--- src/rtl/mem_io_pkg.sv ---
// Shared types and IO address-map constants for the CPU memory/IO bridge.
package mem_io_pkg;

  typedef enum logic [1:0] {
    ST_IDLE   = 2'd0,
    ST_M_WAIT = 2'd1,
    ST_RESP   = 2'd2
  } state_t;

  localparam logic [3:0] IO_LED_NIB = 4'h6;
  localparam logic [3:0] IO_SW_NIB  = 4'h7;
  localparam int         CH_MSB     = 3;
  localparam int         CH_LSB     = 2;

endpackage

--- src/rtl/mem_io_bridge_sync2.sv ---
// Two-flop synchroniser for asynchronous level inputs; q is the second stage.
module sync2 #(
  parameter int W = 1
) (
  input  logic         clk,
  input  logic         rst,
  input  logic [W-1:0] d,
  output logic [W-1:0] q
);

  logic [W-1:0] r_s1;
  logic [W-1:0] r_s2;

  always_ff @(posedge clk or posedge rst) begin
    if (rst) begin
      r_s1 <= '0;
      r_s2 <= '0;
    end else begin
      r_s1 <= d;
      r_s2 <= r_s1;
    end
  end

  assign q = r_s2;

endmodule

--- src/rtl/mem_io_bridge.sv ---
// Bridges CPU load/store requests onto a fixed-latency data memory, LED
// output registers and synchronised switch inputs.
//
// state   | meaning
// IDLE    | accepting requests; writes complete here in one cycle
// M_WAIT  | memory read in flight, counting MEM_LAT cycles
// RESP    | r_wvalid strobe with the captured load data
module mem_io_bridge
  import mem_io_pkg::*;
#(
  parameter int DATA_W  = 32,
  parameter int IO_W    = 16,
  parameter int N_LED   = 2,
  parameter int N_SW    = 2,
  parameter int MEM_LAT = 1,
  parameter int SW_SEXT = 0
) (
  input  logic                  clk,
  input  logic                  rst,
  input  logic                  req_valid,
  input  logic                  mem_read,
  input  logic                  mem_write,
  input  logic                  io_read,
  input  logic                  io_write,
  input  logic [DATA_W-1:0]     addr_in,
  input  logic [DATA_W-1:0]     r_rdata,
  output logic                  stall,
  output logic [DATA_W-1:0]     r_wdata,
  output logic                  r_wvalid,
  output logic [DATA_W-1:0]     m_addr,
  output logic [DATA_W-1:0]     m_wdata,
  output logic                  m_we,
  input  logic [DATA_W-1:0]     m_rdata,
  output logic [N_LED*IO_W-1:0] led_out,
  input  logic [N_SW*IO_W-1:0]  sw_in,
  output logic                  err
);

  localparam int CNT_W = $clog2(MEM_LAT + 1);
  localparam int CH_W  = CH_MSB - CH_LSB + 1;

  state_t                  r_state;
  state_t                  w_state_nxt;
  logic [CNT_W-1:0]        r_cnt;
  logic [CNT_W-1:0]        w_cnt_nxt;
  logic [DATA_W-1:0]       r_addr_lat;
  logic [N_LED*IO_W-1:0]   r_led;
  logic [N_SW*IO_W-1:0]    w_sw_sync;
  logic [IO_W-1:0]         w_sw_ch;
  logic [DATA_W-1:0]       w_sw_ext;
  logic [CH_W-1:0]         w_ch;
  logic [3:0]              w_nib;
  logic                    w_onehot;
  logic                    w_led_hit;
  logic                    w_sw_hit;
  logic                    w_legal;
  logic                    w_acc_mr;
  logic                    w_acc_ior;
  logic                    w_led_wr;

  sync2 #(.W(N_SW*IO_W)) u_sw_sync (
    .clk (clk),
    .rst (rst),
    .d   (sw_in),
    .q   (w_sw_sync)
  );

  assign w_ch      = addr_in[CH_MSB:CH_LSB];
  assign w_nib     = addr_in[7:4];
  assign w_onehot  = $onehot({mem_read, mem_write, io_read, io_write});
  assign w_led_hit = (w_nib == IO_LED_NIB) && (int'(w_ch) < N_LED);
  assign w_sw_hit  = (w_nib == IO_SW_NIB) && (int'(w_ch) < N_SW);
  // Acceptance is masked while rst is high so no side effect leaks out of reset.
  assign w_legal   = (r_state == ST_IDLE) && !rst && req_valid && w_onehot;
  assign w_acc_mr  = w_legal && mem_read;
  assign w_acc_ior = w_legal && io_read;
  assign w_led_wr  = w_legal && io_write && w_led_hit;
  assign w_cnt_nxt = r_cnt + CNT_W'(1);

  always_comb begin
    w_sw_ch = '0;
    for (int k = 0; k < N_SW; k++) begin
      if (int'(w_ch) == k) w_sw_ch = w_sw_sync[k*IO_W +: IO_W];
    end
  end

  assign w_sw_ext = (SW_SEXT != 0) ? {{(DATA_W-IO_W){w_sw_ch[IO_W-1]}}, w_sw_ch}
                                   : {{(DATA_W-IO_W){1'b0}}, w_sw_ch};

  always_comb begin
    w_state_nxt = r_state;
    stall       = 1'b0;
    m_we        = 1'b0;
    err         = 1'b0;
    m_addr      = r_addr_lat;
    case (r_state)
      ST_IDLE: begin
        m_addr = addr_in;
        if (!rst && req_valid) begin
          if (!w_onehot) begin
            err = 1'b1;
          end else if (mem_write) begin
            m_we = 1'b1;
          end else if (mem_read) begin
            stall       = 1'b1;
            w_state_nxt = ST_M_WAIT;
          end else if (io_read) begin
            stall       = 1'b1;
            err         = !w_sw_hit;
            w_state_nxt = ST_RESP;
          end else begin
            err = !w_led_hit;
          end
        end
      end
      ST_M_WAIT: begin
        stall = 1'b1;
        if (w_cnt_nxt == CNT_W'(MEM_LAT)) w_state_nxt = ST_RESP;
      end
      ST_RESP:  w_state_nxt = ST_IDLE;
      default:  w_state_nxt = ST_IDLE;
    endcase
  end

  always_ff @(posedge clk or posedge rst) begin
    if (rst) begin
      r_state    <= ST_IDLE;
      r_cnt      <= '0;
      r_addr_lat <= '0;
      r_led      <= '0;
      r_wdata    <= '0;
      r_wvalid   <= 1'b0;
    end else begin
      r_state  <= w_state_nxt;
      r_wvalid <= 1'b0;
      if (w_acc_mr) begin
        r_cnt      <= '0;
        r_addr_lat <= addr_in;
      end else if (r_state == ST_M_WAIT) begin
        r_cnt <= w_cnt_nxt;
      end
      if ((r_state == ST_M_WAIT) && (w_state_nxt == ST_RESP)) begin
        r_wdata  <= m_rdata;
        r_wvalid <= 1'b1;
      end
      if (w_acc_ior) begin
        r_wdata  <= w_sw_hit ? w_sw_ext : '0;
        r_wvalid <= 1'b1;
      end
      for (int k = 0; k < N_LED; k++) begin
        if (w_led_wr && (int'(w_ch) == k)) r_led[k*IO_W +: IO_W] <= r_rdata[IO_W-1:0];
      end
    end
  end

  assign m_wdata = r_rdata;
  assign led_out = r_led;

endmodule

--- config.mk ---
export PLATFORM = asap7
export DESIGN_NAME = mem_io_bridge
export DESIGN_NICKNAME = d
export VERILOG_FILES = /design/src/rtl/mem_io_pkg.sv /design/src/rtl/mem_io_bridge_sync2.sv /design/src/rtl/mem_io_bridge.sv
export SDC_FILE = /design/constraint.sdc
export NUM_CORES = 1
export LEC_CHECK = 0
export ABC_CLOCK_PERIOD_IN_PS = 1177
export BUFFER_PORTS_ARGS = -buffer_cell BUFx2_ASAP7_75t_R
export CELL_PAD_IN_SITES_DETAIL_PLACEMENT = 1
export CELL_PAD_IN_SITES_GLOBAL_PLACEMENT = 1
export CORE_UTILIZATION = 35
export CORNER = TC
export CTS_BUF_LIST = BUFx2_ASAP7_75t_R
export DETAILED_ROUTE_END_ITERATION = 12
export GPL_ROUTABILITY_DRIVEN = 0
export HOLD_SLACK_MARGIN = 6.0
export PLACE_DENSITY_LB_ADDON = 0.15
export SLEW_MARGIN = 20
export SYNTH_ARGS = -nofsm -noshare
export SYNTH_HDL_FRONTEND = slang
export SYNTH_HIERARCHICAL = 1
export SYNTH_MINIMUM_KEEP_SIZE = 0
export SYNTH_SLANG_ARGS = --single-unit
--- constraint.sdc ---
# times in ps, capacitances in fF
create_clock -name clk -period 1177 [get_ports clk]
set_input_delay 117.7 -clock clk [delete_from_list [all_inputs] [get_ports clk]]
set_output_delay 117.7 -clock clk [all_outputs]
set_load 1 [all_outputs]
==> impl_metrics.json <==
{
  "critPathKind": "register to output pin",
  "syn_avg_cell_area_sq_um": 0.1517,
  "yosys-top-cells-area": "DFFASRHQNx1 55%, NAND2x1 6.3%, OA21x2 5.8%",
  "path_cells": "NAND2x1 -> BUFx3 -> OR3x1 -> INVx1 -> OA211x2 -> BUFx2",
  "synth-async-reset-ratio": 1.000,
  "post_place_instance_area_sq_um": 134.4,
  "final_area_sq_um": 137.1,
  "netlist_top_cells_count": "163 x DFFASRHQNx1, 95 x INVx1, 81 x NAND2x1, 70 x BUFx2, 65 x INVx3",
  "setup.worst_path.end_class": "output pin",
  "routed_wire_length_per_instance_microns": 2.022,
  "area.growth.synth_to_final_pct": 22.11,
  "rrSetupSlack_ps": 661,
  "fin_crit_sh": 0.5289,
  "slew_headroom": 0.2388,
  "drc_errors": 0,
  "result_of_the_run": "finished clean",
  "cts.clk_slew.worst_paths_ps": 47,
  "final-hold-violation-count": 0,
  "tritoncts": "done",
  "initial_utilization": 0.3524,
  "dieWidth_microns": 19.91,
  "n_antenna_cell": 0,
  "clock_latency_on_the_worst_skew_pair_ps": 88,
  "power_uw": 387.5,
  "design.final.nets": 1215,
  "cts-htree-levels": 4,
  "p_per_area_nw_per_um2": 2827,
  "ys_ff_latch": 163,
  "unique_masters_post_synth": 29,
  "min_path_type": "input port to register",
  "dieArea_sq_um": 396.3,
  "via_per_inst": 6.134,
  "via_count": 7514,
  "reg2reg_depth": 6,
  "row_cnt": 66,
  "critical_path_cell_count": 6,
  "drv_slew": 0,
  "worst_setup_path_start_kind": "register",
  "coreArea_sq_um": 318.5,
  "yosysSeqAreaShare": 0.5505,
  "grt_util_all_layers": 0.07666,
  "critPathTopFamily": "buffers and inverters",
  "synth_most_common_cell": "DFFASRHQNx1",
  "boundaryPins": 267,
  "proportion_of_layout_cells_with_a_drive_suffix_above_1": 0.4044,
  "critPathBufInv": 3,
  "r2r-start": "r_state[1]",
  "hold_ws_ps": 20.89,
  "setup_repair_bufs_after_cts": 0,
  "rsz0062_at_grt": "no",
  "slowest_delay_ps": 91,
  "seqCellArea_sq_um": 61.79,
  "finalSetupTns_ps": 0,
  "power.static_leakage_uw": 0.09418,
  "synth.largest_area_cell": "DFFASRHQNx1",
  "synth_ff_type": "DFFASRHQNx1",
  "timing.max_cap.violations": 0,
  "max_clock_freq_ghz": 1.606,
  "fin_util": 0.4303,
  "max_slew.worst_pin.slew_ps": 243.6,
  "cts_root_buffer": "BUFx2",
  "cts-hold-fix-buffers": 0,
  "period_needed_ps": 622.5,
  "globalRoute.totalOverflow": 0,
  "critPathSlowestCell": "OR3x1",
  "critPathLaunch": "r_state[1]",
  "num_cts_buffers": 17,
  "post_synth_inst_count": 740,
  "cp_max_fo": 65,
  "finish_stage_setup_viols": 0,
  "worst_r2r_endpoint": "r_addr_lat[29]",
  "grt_max_degree": 66,
  "drt.antenna.violating_nets": 0,
  "crit_arrival_ps": 505,
  "yosysWarnings": 33,
  "grt_pass1_vias": 7302,
  "fillCellCount": 2075,
  "timing.critical_path.required_ps": 1059,
  "route.layer.m2.wl_microns": 975,
  "m4_wirelength_microns": 205,
  "clock-skew-final_ps": 8.446,
  "drt-total-wl_microns": 2477,
  "irDropWorstVdd_v": 0.0008388,
  "grt_first_pass_wirelength_microns": 3798,
  "place.detailed.hpwl_microns": 1758,
  "io_buffers": 234,
  "drt_first_pass_iters": 4,
  "synth_top_area_share": 0.5505,
  "cts.sink_count": 163,
  "cts_resized": 0,
  "netlist_area_sq_um": 112.3,
  "dieHeight_microns": 19.91,
  "drt_iter0_markers": 169,
  "cts-root-to-sink-buffers": 2,
  "m3_length_microns": 1123,
  "timing.critical_path.to": "err",
  "multiInputGateArea_sq_um": 35.24
}
## layout make-up
type                            count  share of cell area
Sequential cell                   163              0.4508
Inverter                          160             0.06521
Timing Repair Buffer              239              0.1276
Clock buffer                       18            0.009573
Tap cell                          132             0.02808
Multi-Input combinational cell    336              0.2571
Clock inverter                     14            0.009573
Tie cell                          163             0.05202
## worst register-to-register path, stage delays in order, from the launching register on
cell         delay [ps]
DFFASRHQNx1          85
NAND2x1              23
BUFx3                88
OR3x1                97
OR2x2                43
BUFx3                78
OA21x2               82
## how the worst min path moves through the flow
stage	depth (start not counted)	startpoint	slack, ps	endpoint
3_5_place_dp	1	u_sw_sync/r_s1[24]	52	u_sw_sync/q[24]
2_1_floorplan	1	u_sw_sync/r_s1[0]	51	u_sw_sync/q[0]
5_1_grt	1	sw_in[21]	7	u_sw_sync/r_s1[21]
3_3_place_gp	1	u_sw_sync/r_s1[20]	52	u_sw_sync/q[20]
6_report	1	sw_in[22]	21	u_sw_sync/r_s1[22]
4_1_cts	1	sw_in[14]	13	u_sw_sync/r_s1[14]
## metal layers
metal,vias to the layer above,GRT usage,share of wire
M1,2835,-,-
M2,4125,0.1757,0.39
M3,378,0.1438,0.45
M4,170,0.02615,0.083
M5,6,0.03323,0.069
M6,0,0.0003246,0
M7,-,0,0
## cell usage in the layout, fill, tap and decap left out, types with 3 or more instances in the layout
master / n
OAI21x1: 16
OA211x2: 19
INVx1: 93
AOI21x1: 49
NAND3x1: 3
AND3x1: 6
INVx4: 3
AND2x2: 16
TIEHIx1: 163
BUFx2: 252
OR4x1: 17
NAND2x1: 81
BUFx3: 5
INVx6: 5
OA21x2: 64
AND4x1: 33
INVx3: 68
INVx2: 3
DFFASRHQNx1: 163
AOI22x1: 17
## per-stage QoR
stage / std cells / worst slack (ps)
after CTS: 1225 / 541.3
after detailed placement: 1193 / 649.3
after floorplan: 901 / 528.0
after global routing: 1225 / 518.2
after global placement: 1193 / 653.7
final: 1225 / 554.5
## sequential cells by signal (all words and copies together) (netlist names)
| name | flops |
|---|---|
| u_sw_sync/r_s1 | 32 |
| u_sw_sync/q | 32 |
| led_out | 32 |
| r_cnt | 1 |
| r_state | 2 |
| r_wdata | 32 |
| r_addr_lat | 32 |
## logic make-up after synthesis
group	Yosys count	share of synthesized area
flops	163	0.5505
simple gates	165	0.1387
xor+xnor	2	0.002858
other cells	2	0.0007793
buf+inv	239	0.1348
compound gates	169	0.1724
## report_power, final
part / total, uW / leakage [uW] / switching [uW] / internal [uW]
Combinational: 102 / 0.0608 / 46.2 / 56.1
Sequential: 199 / 0.0306 / 21.2 / 178
Clock: 86.1 / 0.00281 / 64.1 / 22.0
Total: 387 / 0.0942 / 132 / 256
(Power assumes the default switching activity.)
